===== src/rtl/fifo_2w1r_ctrl_if.sv =====
// Producer/consumer bundle for the two-write/one-read queue controller.
// master = traffic side (producer + consumer), slave = the controller.
interface fifo_2w1r_ctrl_if #(
  parameter int WIDTH = 32,
  parameter int DEPTH = 8
);
  localparam int CW = $clog2(DEPTH) + 1;

  logic [WIDTH-1:0] data_in0;
  logic [WIDTH-1:0] data_in1;
  logic             valid_in0;
  logic             valid_in1;
  logic             in_ready;
  logic [WIDTH-1:0] data_out;
  logic             valid_out;
  logic             ready_out;
  logic [CW-1:0]    count;
  logic             full;
  logic             empty;
  logic             drop_pulse;

  modport master (
    output data_in0, data_in1, valid_in0, valid_in1, ready_out,
    input  in_ready, data_out, valid_out, count, full, empty, drop_pulse
  );

  modport slave (
    input  data_in0, data_in1, valid_in0, valid_in1, ready_out,
    output in_ready, data_out, valid_out, count, full, empty, drop_pulse
  );
endinterface


===== src/rtl/fifo_2w1r_ctrl.sv =====
// Two-lane compacting write / single-lane read circular queue.
// Valid lanes pack lane-0-first; a cycle is accepted whole or dropped whole.
module fifo_2w1r_ctrl #(
  parameter int WIDTH = 32,
  parameter int DEPTH = 8
) (
  input  logic                 clk,
  input  logic                 rst_n,
  fifo_2w1r_ctrl_if.slave      bus
);
  localparam int PW = $clog2(DEPTH);
  localparam int CW = PW + 1;

  logic [WIDTH-1:0] mem_q [DEPTH];
  logic [PW-1:0]    wptr_q, wptr_d;
  logic [PW-1:0]    rptr_q, rptr_d;
  logic [CW-1:0]    count_q, count_d;
  logic             drop_q, drop_d;

  logic [1:0]       n_wr;
  logic             in_ready_c;
  logic             wr_fire;
  logic             rd_fire;
  logic             empty_c;
  logic [WIDTH-1:0] wdat0;

  always_comb begin
    n_wr       = {1'b0, bus.valid_in0} + {1'b0, bus.valid_in1};
    empty_c    = (count_q == '0);
    // Room for a full pair is required, so a single-lane cycle at DEPTH-1 is also refused.
    in_ready_c = (count_q <= CW'(DEPTH - 2));
    wr_fire    = in_ready_c && (n_wr != 2'd0);
    rd_fire    = !empty_c && bus.ready_out;
    wdat0      = bus.valid_in0 ? bus.data_in0 : bus.data_in1;

    wptr_d  = wptr_q + (wr_fire ? PW'(n_wr) : '0);
    rptr_d  = rptr_q + PW'(rd_fire);
    count_d = count_q + (wr_fire ? CW'(n_wr) : '0) - CW'(rd_fire);
    drop_d  = (bus.valid_in0 || bus.valid_in1) && !in_ready_c;
  end

  always_ff @(posedge clk or negedge rst_n) begin
    if (!rst_n) begin
      wptr_q  <= '0;
      rptr_q  <= '0;
      count_q <= '0;
      drop_q  <= 1'b0;
    end else begin
      wptr_q  <= wptr_d;
      rptr_q  <= rptr_d;
      count_q <= count_d;
      drop_q  <= drop_d;
    end
  end

  // Storage is deliberately left unreset; empty gates data_out instead.
  always_ff @(posedge clk) begin
    if (wr_fire)
      mem_q[wptr_q] <= wdat0;
    if (wr_fire && bus.valid_in0 && bus.valid_in1)
      mem_q[wptr_q + PW'(1)] <= bus.data_in1;
  end

  assign bus.in_ready   = in_ready_c;
  assign bus.empty      = empty_c;
  assign bus.full       = (count_q == CW'(DEPTH));
  assign bus.valid_out  = !empty_c;
  assign bus.data_out   = empty_c ? '0 : mem_q[rptr_q];
  assign bus.count      = count_q;
  assign bus.drop_pulse = drop_q;
endmodule


===== src/flat_wrapper.sv =====
// flat-port wrapper written by rule: the top's interface ports become plain ports
module fifo_2w1r_ctrl_flat 
#(
  parameter int WIDTH = 32,
  parameter int DEPTH = 8
)
  (clk, rst_n, bus_data_in0, bus_data_in1, bus_valid_in0, bus_valid_in1, bus_ready_out, bus_in_ready, bus_data_out, bus_valid_out, bus_count, bus_full, bus_empty, bus_drop_pulse);
  fifo_2w1r_ctrl_if #(.WIDTH(WIDTH), .DEPTH(DEPTH)) bus_i ();
  input  logic clk;
  input  logic rst_n;
  input wire logic [$bits(bus_i.data_in0)-1:0] bus_data_in0;
  input wire logic [$bits(bus_i.data_in1)-1:0] bus_data_in1;
  input wire logic [$bits(bus_i.valid_in0)-1:0] bus_valid_in0;
  input wire logic [$bits(bus_i.valid_in1)-1:0] bus_valid_in1;
  input wire logic [$bits(bus_i.ready_out)-1:0] bus_ready_out;
  output wire logic [$bits(bus_i.in_ready)-1:0] bus_in_ready;
  output wire logic [$bits(bus_i.data_out)-1:0] bus_data_out;
  output wire logic [$bits(bus_i.valid_out)-1:0] bus_valid_out;
  output wire logic [$bits(bus_i.count)-1:0] bus_count;
  output wire logic [$bits(bus_i.full)-1:0] bus_full;
  output wire logic [$bits(bus_i.empty)-1:0] bus_empty;
  output wire logic [$bits(bus_i.drop_pulse)-1:0] bus_drop_pulse;
  assign bus_i.data_in0 = bus_data_in0;
  assign bus_i.data_in1 = bus_data_in1;
  assign bus_i.valid_in0 = bus_valid_in0;
  assign bus_i.valid_in1 = bus_valid_in1;
  assign bus_i.ready_out = bus_ready_out;
  assign bus_in_ready = bus_i.in_ready;
  assign bus_data_out = bus_i.data_out;
  assign bus_valid_out = bus_i.valid_out;
  assign bus_count = bus_i.count;
  assign bus_full = bus_i.full;
  assign bus_empty = bus_i.empty;
  assign bus_drop_pulse = bus_i.drop_pulse;
  fifo_2w1r_ctrl #(.WIDTH(WIDTH), .DEPTH(DEPTH)) u_core (.clk(clk), .rst_n(rst_n), .bus(bus_i));
endmodule

===== config.mk =====
export PLATFORM = ihp-sg13g2
export DESIGN_NAME = fifo_2w1r_ctrl_flat
export DESIGN_NICKNAME = d
export VERILOG_FILES = /design/src/rtl/fifo_2w1r_ctrl_if.sv /design/src/rtl/fifo_2w1r_ctrl.sv /design/src/flat_wrapper.sv
export SDC_FILE = /design/constraint.sdc
export NUM_CORES = 1
export LEC_CHECK = 0
export BUFFER_PORTS_ARGS = -buffer_cell sg13g2_buf_1
export CAP_MARGIN = 20
export CORE_MARGIN = 20
export CORE_UTILIZATION = 63
export CTS_BUF_LIST = sg13g2_buf_8
export DETAILED_ROUTE_END_ITERATION = 10
export GPL_ROUTABILITY_DRIVEN = 0
export GPL_TIMING_DRIVEN = 0
export MAX_ROUTING_LAYER = Metal4
export PLACE_DENSITY = 0.88
export SYNTH_ARGS = -nofsm -noshare
export SYNTH_HDL_FRONTEND = slang
export SYNTH_SLANG_ARGS = --single-unit

===== constraint.sdc =====
create_clock -name clk -period 3.09 [get_ports clk]
set_input_delay 0.309 -clock clk [delete_from_list [all_inputs] [get_ports clk]]
set_output_delay 0.309 -clock clk [all_outputs]
set_load 0.1 [all_outputs]

# Word level (Yosys, flattened, before mapping)
# Memory sizes are Yosys's and may differ from the RTL's.
# Index checks and enable logic that the tools add are counted.
[word_totals] input_bits=69 ramBits=256 n_memories=1 elab_cells=31 register_bits=11
[memory_table] name="u_core.mem_q" depth=8 width=32 read_ports=1 rd_ports_with_merged_regs=0 wr=2 line_no="fifo_2w1r_ctrl.sv:14" rtl="logic [WIDTH-1:0] mem_q [DEPTH];"
[op_classes] n_mux=8 order_cmp=1 n_reduce_logical=10 add_sub_neg=6 eq_ne=1
[op_table] cell="two-way mux 32 bit" n=2
[op_table] cell="logical AND 1 bit" n=5
[op_table] cell="adder 4 bit" n=1
[op_table] cell="== test 4 bit, second input constant" n=1
[op_table] cell="less-or-equal comparator 4 x 3 -> 1 bit, second input constant" n=1
[op_table] cell="logical NOT 4 bit" n=1
[op_table] cell="two-way mux 1 bit" n=4
[op_table] cell="two-way mux 2 bit" n=2
[op_table] cell="subtractor 4 x 1 -> 4 bit" n=1
[op_table] cell="adder 3 x 1 -> 3 bit" n=1
[op_table] cell="adder 3 x 1 -> 3 bit, second input constant" n=1
[op_table] cell="adder 3 bit" n=1
[op_table] cell="adder 1 x 1 -> 2 bit" n=1
[op_table] cell="logical NOT 1 bit" n=2
[op_table] cell="nonzero test 2 bit" n=1
[op_table] cell="logical OR 1 bit" n=1

# Longest topological paths before layout
# Gate-level depths: netlist (run 1).
[logic_depth] ltp_word=7 depth_mapped=9 ltp_nobuf=5

# Worst setup path after synthesis (run 1)
# No wires, ideal clock.
[synth_path] kind="register -> output" startpoint="reg u_core.count_q[0], in the netlist u_core.bus.count[0]" endpoint="out bus_data_out[23]" t_arrival_ns=2.049 stages_incl_launch_ff=6 required_ns=2.781 path_slack_ns=0.732 n_path_buf=3 path_cell_list="dfrbpq_1 buf_1 nor4_1 buf_1 buf_1 a21oi_1"
[synth_between] elab_chain_len=2
[synth_rtl] item="start, declared" line_no="fifo_2w1r_ctrl.sv:17" rtl="logic [CW-1:0] count_q, count_d;"
[synth_rtl] item="start signal, assigned" line_no="fifo_2w1r_ctrl.sv:51" rtl="count_q <= count_d;"
[synth_rtl] item="logical NOT 4 bit" line_no="fifo_2w1r_ctrl.sv:29" rtl="empty_c = (count_q == '0);"
[synth_rtl] item="net bus_empty" line_no="flat_wrapper.sv:21" rtl="output wire logic [$bits(bus_i.empty)-1:0] bus_empty;"
[synth_rtl] item="two-way mux 32 bit" line_no="fifo_2w1r_ctrl.sv:68" rtl="assign bus.data_out = empty_c ? '0 : mem_q[rptr_q];"
[synth_rtl] item="end, declared" line_no="flat_wrapper.sv:17" rtl="output wire logic [$bits(bus_i.data_out)-1:0] bus_data_out;"
# The timed path passes the listed nets, and every way through them passes these cells.

# Worst setup path after layout (run 1)
[layout_path] startpoint="reg u_core.rptr_q[2]" endpoint="out bus_data_out[16]"
[layout_between] elab_chain_len=2
[layout_rtl] item="start, declared" line_no="fifo_2w1r_ctrl.sv:16" rtl="logic [PW-1:0] rptr_q, rptr_d;"
[layout_rtl] item="start signal, assigned" line_no="fifo_2w1r_ctrl.sv:50" rtl="rptr_q <= rptr_d;"
[layout_rtl] item="memory read (8 x 32 bit)"
[layout_rtl] item="two-way mux 32 bit" line_no="fifo_2w1r_ctrl.sv:68"
# Every way passes these cells.

==> qor.csv, run 1 <==
stage,metric,value,unit
clocking,clock latency on the worst-skew pair,0.29,ns
layout,post-synthesis to final-layout area growth,17.5,%
setup_path,worst endpoint required time,2.78,ns
global_route,global-route Metal2 utilization,36.9,%
setup_path,CP max FO,8,
layout,most frequent cells in the layout,"buf_1 (352), dfrbpq_1 (267), tiehi (256)",
layout,"Core Util, Final",75.3,%
synthesis,number of cells produced by synthesis,1524,
power_and_ir_drop,leakage,0.819,uW
clocking,clock tree buffer depth,3,
setup_path,library cell appearing most often on the critical path,buf_1,
global_route,initial antenna violation count,0,
sta,timing-limited maximum frequency,356,MHz
clocking,hold-fix buffers at CTS,0,
global_route,via count of the first global-routing pass,13400,
setup_path,cell family with the largest share of critical-path delay,buffers and inverters,
place,DPL Wire Length,53300,um
sta,setup repair after global routing missed its margin,false,
clocking,clock buffer count from CTS,43,
global_route,largest net degree at the start of global routing,9,
synthesis,number of distinct library cells after synthesis,31,
setup_path,critical path startpoint category,flop,
setup_path,data arrival time of the critical path,2.50,ns
floorplan,I/O pin cnt,110,
clocking,clock tree from TritonCTS,done,
min_path,path class of the lowest-slack min-delay path,input pin to flop,
sta,final worst path period share,90.8,%
floorplan,floorplan die width,243,um
synthesis,share of the synthesized netlist area taken by xor and xnor gates,0.503,%
place,buffers added on ports,74,
sta,Final Hold Violating Endpoints,0,
clocking,Post-CTS Setup Repair Bufs,0,
synthesis,area of the mapped netlist,0.0260,mm^2
clocking,quantity of gates resized following cts,0,
sta,final number of max-transition violations,0,
clocking,H-Tree Depth,3,
power_and_ir_drop,VDD IR max,0.0106,V
detailed_routing,drt wl/cell,34.0,um
detailed_routing,Iteration-0 DRC Markers,1436,
synthesis,portion of netlist area occupied by mux cells,11.3,%
layout,final-stage net count,2105,
sta,slew at the pin closest to its max-slew limit,0.529,ns
sta,number of max-fanout violations in the final report,0,
power_and_ir_drop,Power per Cell Area,538,mW/mm^2
run_status,status,finished clean,
synthesis,total of flip-flops plus latches after synthesis,267,
floorplan,CORE AREA,0.0406,mm^2
clocking,Root Buffer,buf_8,
sta,clock period minus worst slack,2.81,ns
detailed_routing,remaining antenna violation count,0,
setup_path,Worst Setup End Kind,primary output,
global_route,GR Metal3 Demand/Resource,23.6,%
floorplan,die height,243,um
setup_path,count of buffering cells on the critical path with inverters included,6,
setup_path,chain of cells forming the critical path,buf_1 > buf_2 > buf_1 > buf_2 > buf_1 > mux4_1 > nand2_1 > a21oi_1 > buf_1,
global_route,Metal4 Use GR,1.90,%
floorplan,Initial Util,64.1,%
flow_run,count of maximum capacitance violations,0,
sta,normalized max-slew margin,78.9,%
clocking,Clock Pin Slew Worst Setup and Hold Paths,0.03,ns
detailed_routing,total iterations of the first detailed-routing run,7,
layout,layout cell share with drive strength beyond 1,5.39,%
sta,setup TNS,0,ns
detailed_routing,routed via count divided by cell count,6.80,
synthesis,syn_area_per_cell,17.1,um^2
setup_path,class of the most critical setup path,flop to primary output,
floorplan,Die Footprint,0.0591,mm^2
setup_path,delay of the slowest critical-path stage,0.41,ns
setup_path,critical path's slowest cell,buf_1,
detailed_routing,# DRC,0,
floorplan,Taps Inserted,0,
detailed_routing,total via count in the routed design,13900,
synthesis,simple-gate area share of the yosys netlist,8.48,%
synthesis,sequential share of the synthesized area,50.3,%
global_route,most congested layer reported by global routing,Metal2,
synthesis,"Warnings, synthesis",1,
synthesis,complex-gate fraction of the synthesized area,19.1,%
global_route,global-route wire length before repair,102000,um
clocking,clock net sink count,267,
detailed_routing,"wirelength, routed",69500,um
synthesis,largest family of logic cells by synthesized area,compound AO/OA/AOI/OAI gates,
sta,worst clock skew,0.0106,ns
synthesis,main flop type after synthesis,dfrbpq_1,
sta,# setup viols final,0,
global_route,Overall Global Routing Usage,21.0,%
layout,"most common cell after layout, fill and taps aside",buf_1,
layout,ANT cells,0,
floorplan,number of cell rows,53,
global_route,overflow left after global routing,0,
layout,number of fillers in the final layout,1681,
-- synth_stat cells, types with 2 or more instances --
master    instances  area, um^2
a21oi_1          33         299
a221oi_1          7         102
a22oi_1         253        2740
and2_1            2        18.1
buf_1           140        1020
buf_2            38         345
buf_4             8         116
buf_8             3        70.8
dfrbpq_1        267       13100
inv_1           203        1100
mux2_1           28         508
mux4_1           64        2440
nand2_1         171        1240
nand2b_1         35         318
nand3_1           8        72.6
nand4_1           2        21.8
nor2_1           13        94.3
nor2_2            2        21.8
nor2b_1           3        27.2
nor3_1           11        99.8
nor3_2            7         114
nor4_1            3        32.7
nor4_2            2        43.5
o21ai_1         200        1810
or2_1             8        72.6
xnor2_1           8         116
-- power breakdown --
group,internal [uW],total [uW],switching [uW]
sequential,6990,7560,570
clock,1170,2080,913
combinational,2340,6790,4450
-- per-layer routing --
| layer | part of all wire [%] | wire length (um) |
|---|---|---|
| Metal5 | 0 | 0 |
| Metal4 | 12 | 8190 |
| Metal3 | 44 | 30600 |
| Metal2 | 44 | 30600 |
-- area by class of cell --
class | count | area [um^2] | area share (%)
Tie cell | 256 | 1860 | 6.08
Sequential cell | 267 | 13100 | 42.8
Inverter | 203 | 1100 | 3.62
Buffer | 189 | 1550 | 5.06
Clock inverter | 1 | 10.9 | 0.0356
Clock buffer | 49 | 1160 | 3.78
Timing Repair Buffer | 212 | 1540 | 5.03
Multi-Input combinational cell | 864 | 10300 | 33.6
-- stage by stage --
| stage | hold WS (ns) | total power, uW | cell area [um^2] | setup WS [ns] | std cells |
|---|---|---|---|---|---|
| 2_1_floorplan | 0.260 | 12500 | 27900 | 0.732 | 1779 |
| 4_1_cts | 0.222 | 16300 | 30600 | 0.311 | 2041 |
| 6_report | 0.244 | 16400 | 30600 | 0.284 | 2041 |
| 3_3_place_gp | 0.269 | 13800 | 28400 | 0.999 | 1853 |
| 3_5_place_dp | 0.273 | 14200 | 29400 | 0.639 | 1991 |
| 5_1_grt | 0.213 | 17000 | 30600 | 0.188 | 2041 |
-- worst min-delay path: stages --
cell     delay (ns)
buf_1          0.06
a22oi_1        0.07
nand2_1        0.05
-- logic make-up (layout without fill, tap and decap cells) --
logic type,Yosys count,in the layout
compound gates,494,494
buf+inv,392,654
simple gates,269,269
flops,267,267
mux,92,92
xor+xnor,9,9
other cells,1,256
-- registers in the layout (all words and copies together), names as in the netlist --
register	count
u_core.wptr_q	3
u_core.bus.drop_pulse	1
u_core.rptr_q	3
u_core.mem_q	256
u_core.bus.count	4
-- path summary, 6_finish.rpt --
check	start	slack, ns	cells past startpoint	end
worst max-delay path	u_core.rptr_q[2]$_DFF_PN0_	0.28	9	bus_data_out[16]
worst min-delay path	bus_data_in1[5]	0.24	3	u_core.mem_q[7][5]$_DFFE_PP_
worst max register to register	u_core.bus.count[1]$_DFF_PN0_	0.91	11	u_core.mem_q[4][24]$_DFFE_PP_
worst min register to register	u_core.mem_q[7][4]$_DFFE_PP_	0.28	2	u_core.mem_q[7][4]$_DFFE_PP_
max in group asynchronous	rst_n	2.47	2	u_core.bus.count[0]$_DFF_PN0_
min in group asynchronous	rst_n	0.28	1	u_core.wptr_q[0]$_DFF_PN0_
(Power assumes the default switching activity.)
==> run 2, diff against run 1 <==
CORE_UTILIZATION = 55   (was 63)
PLACE_DENSITY = 0.81   (was 0.88)
SETUP_SLACK_MARGIN = 0.3   (was unset)
clock period = 2.31 ns   (was 3.09 ns; I/O delays follow)
==> run 2 against run 1 <==
Compared with the run above:
- non-clock buffer count up 4
- final cell count up 0.20%
- utilization down 7.5 points
- clock skew down 0.0035 ns
- first-iteration DRC count down 16%
- setup slack better by 0.087 ns
- sequential power up 34%
- global-route usage down 2.3 points
==> qor.csv, run 2 (synthesis gave the netlist of run 1 again) <==
stage,metric,value,unit,change
clocking,clock net sink count,267,,unchanged
layout,register ranked first by flip-flop count,u_core.mem_q,,
detailed_routing,"wirelength, routed",69900,um,+0.55%
global_route,via count of the first global-routing pass,13400,,+0.082%
floorplan,CORE AREA,0.0459,mm^2,+13%
sta,Final Hold Violating Endpoints,0,,unchanged
setup_path,CP max FO,8,,unchanged
sta,timing-limited maximum frequency,516,MHz,
detailed_routing,remaining antenna violation count,0,,unchanged
sta,clock period minus worst slack,1.94,ns,
floorplan,floorplan die width,257,um,+5.9%
run_status,status,finished clean,,
place,number of cells after detailed placement,1991,,unchanged
global_route,global-route wire length before repair,102000,um,-0.38%
floorplan,number of cell rows,56,,+5.7%
setup_path,library cell appearing most often on the critical path,buf_2,,
clocking,Clock Pin Slew Worst Setup and Hold Paths,0.03,ns,about the same
floorplan,die height,257,um,+5.9%
sta,normalized max-slew margin,82.6,%,+3.7 points
layout,ANT cells,0,,unchanged
global_route,largest net degree at the start of global routing,9,,unchanged
layout,"most common cell after layout, fill and taps aside",buf_1,,
detailed_routing,drt wl/cell,34.2,um,+0.35%
sta,number of max-fanout violations in the final report,0,,unchanged
sta,setup repair after global routing missed its margin,false,,
layout,number of fillers in the final layout,2167,,+29%
detailed_routing,routed via count divided by cell count,6.63,,-2.5%
sta,final number of max-transition violations,0,,unchanged
sta,# setup viols final,0,,unchanged
clocking,clock tree buffer depth,3,,unchanged
layout,"Core Util, Final",67.8,%,-7.5 points
place,buffers added on ports,74,,unchanged
layout,number of standard cells in the final layout excluding fillers,2045,,+0.20%
setup_path,worst endpoint required time,2.47,ns,-0.31 ns
layout,area taken by flip-flops and latches,0.0131,mm^2,unchanged
detailed_routing,# DRC,0,,unchanged
global_route,overflow left after global routing,0,,unchanged
flow_run,count of maximum capacitance violations,0,,unchanged
setup_path,critical path startpoint category,flop,,
layout,post-synthesis to final-layout area growth,19.8,%,
setup_path,class of the most critical setup path,flop to flop,,
sta,final hold slack,0.152,ns,-0.0916 ns
power_and_ir_drop,Power per Cell Area,730,mW/mm^2,+36%
detailed_routing,total iterations of the first detailed-routing run,5,,-2
floorplan,Taps Inserted,0,,unchanged
clocking,clock tree from TritonCTS,done,,
setup_path,count of buffering cells on the critical path with inverters included,5,,-1
floorplan,Initial Util,56.6,%,-7.5 points
power_and_ir_drop,leakage,1.11,uW,+36%
clocking,clock latency on the worst-skew pair,0.29,ns,about the same
setup_path,Worst Setup End Kind,flop,,
clocking,H-Tree Depth,3,,unchanged
layout,number of flip-flops in the largest register,256,,unchanged
setup_path,cell family with the largest share of critical-path delay,buffers and inverters,,
floorplan,Die Footprint,0.0663,mm^2,+12%
detailed_routing,total via count in the routed design,13600,,-2.3%
global_route,initial antenna violation count,0,,unchanged
setup_path,chain of cells forming the critical path,nand3_1 > nand4_1 > buf_4 > buf_2 > nor2_1 > or2_1 > buf_2 > buf_2 > buf_1 > o21ai_1,,
layout,final-stage net count,2109,,+0.19%
place,DPL Wire Length,52800,um,-0.95%
clocking,hold-fix buffers at CTS,0,,unchanged
sta,final worst path period share,84.0,%,
setup_path,delay of the slowest critical-path stage,0.31,ns,-0.10 ns
layout,most frequent cells in the layout,"buf_1 (284), dfrbpq_1 (267), tiehi (256)",,
min_path,path class of the lowest-slack min-delay path,input pin to flop,,
global_route,Overall Global Routing Usage,18.8,%,-2.3 points
setup_path,data arrival time of the critical path,2.10,ns,-0.40 ns
clocking,clock buffer count from CTS,43,,unchanged
floorplan,I/O pin cnt,110,,unchanged
layout,area of the multi-input gates,0.0103,mm^2,+0.41%
setup_path,critical path's slowest cell,nor2_1,,
layout,layout cell share with drive strength beyond 1,9.24,%,+3.9 points
sta,slew at the pin closest to its max-slew limit,0.437,ns,-0.0922 ns
detailed_routing,Iteration-0 DRC Markers,1213,,-16%
clocking,Root Buffer,buf_8,,
power_and_ir_drop,VDD IR max,0.0183,V,+72%
sta,worst clock skew,0.00705,ns,-0.00353 ns
## run 2: tightest hold or removal path: cells and delay by family
family	cells	cell delay (ns)
buf+inv	1	0.06
compound gates	2	0.11
## run 2: metrics by stage
step	instance area [um^2]	TNS [ns]	setup WS, ns	total power (uW)
2_1_floorplan	27900	0	0.0296	16700
3_3_place_gp	28400	0	0.218	18500
3_5_place_dp	29400	-0.289	-0.0903	19000
4_1_cts	31000	0	0.278	22400
5_1_grt	31200	0	0.276	23600
6_report	31200	0	0.371	22700
## run 2: area by class of cell
class	count	share of cell area, %
sequential	267	42.0
multi-input combinational	864	33.1
timing repair buffer	216	6.63
tie	256	5.96
buffer	189	5.06
clock buffer	49	3.71
inverter	203	3.55
clock inverter	1	0.0349
## run 2: repair_timing
action	in CTS	in global routing
setup buffers	0	4
setup endpoints to repair	51	108
resized for setup	106	35
pin swaps	0	2
gates cloned	0	0
## run 2: path summary, 6_finish.rpt
check	from	endpoint	slack [ns]	depth (start not counted)
worst max register to register	u_core.bus.count[1]$_DFF_PN0_	u_core.mem_q[6][1]$_DFFE_PP_	0.37	10
worst min-delay path	bus_data_in1[14]	u_core.mem_q[5][14]$_DFFE_PP_	0.15	3
min in group asynchronous	rst_n	u_core.rptr_q[2]$_DFF_PN0_	0.24	1
max in group asynchronous	rst_n	u_core.wptr_q[1]$_DFF_PN0_	1.77	2
worst min register to register	u_core.mem_q[3][11]$_DFFE_PP_	u_core.mem_q[3][11]$_DFFE_PP_	0.28	2
worst max-delay path	u_core.bus.count[1]$_DFF_PN0_	u_core.mem_q[6][1]$_DFFE_PP_	0.37	10
## run 2: where the power goes
group	switching, uW	internal [uW]
Sequential	757	9340
Combinational	6020	3820
Clock	1240	1570
## run 2: layer usage
metal,vias up,track usage (%),wire [um]
Metal1,6368,-,-
Metal4,0,1.53,6840
Metal2,6287,31.8,31400
Metal5,-,-,0
Metal3,910,22.1,31600
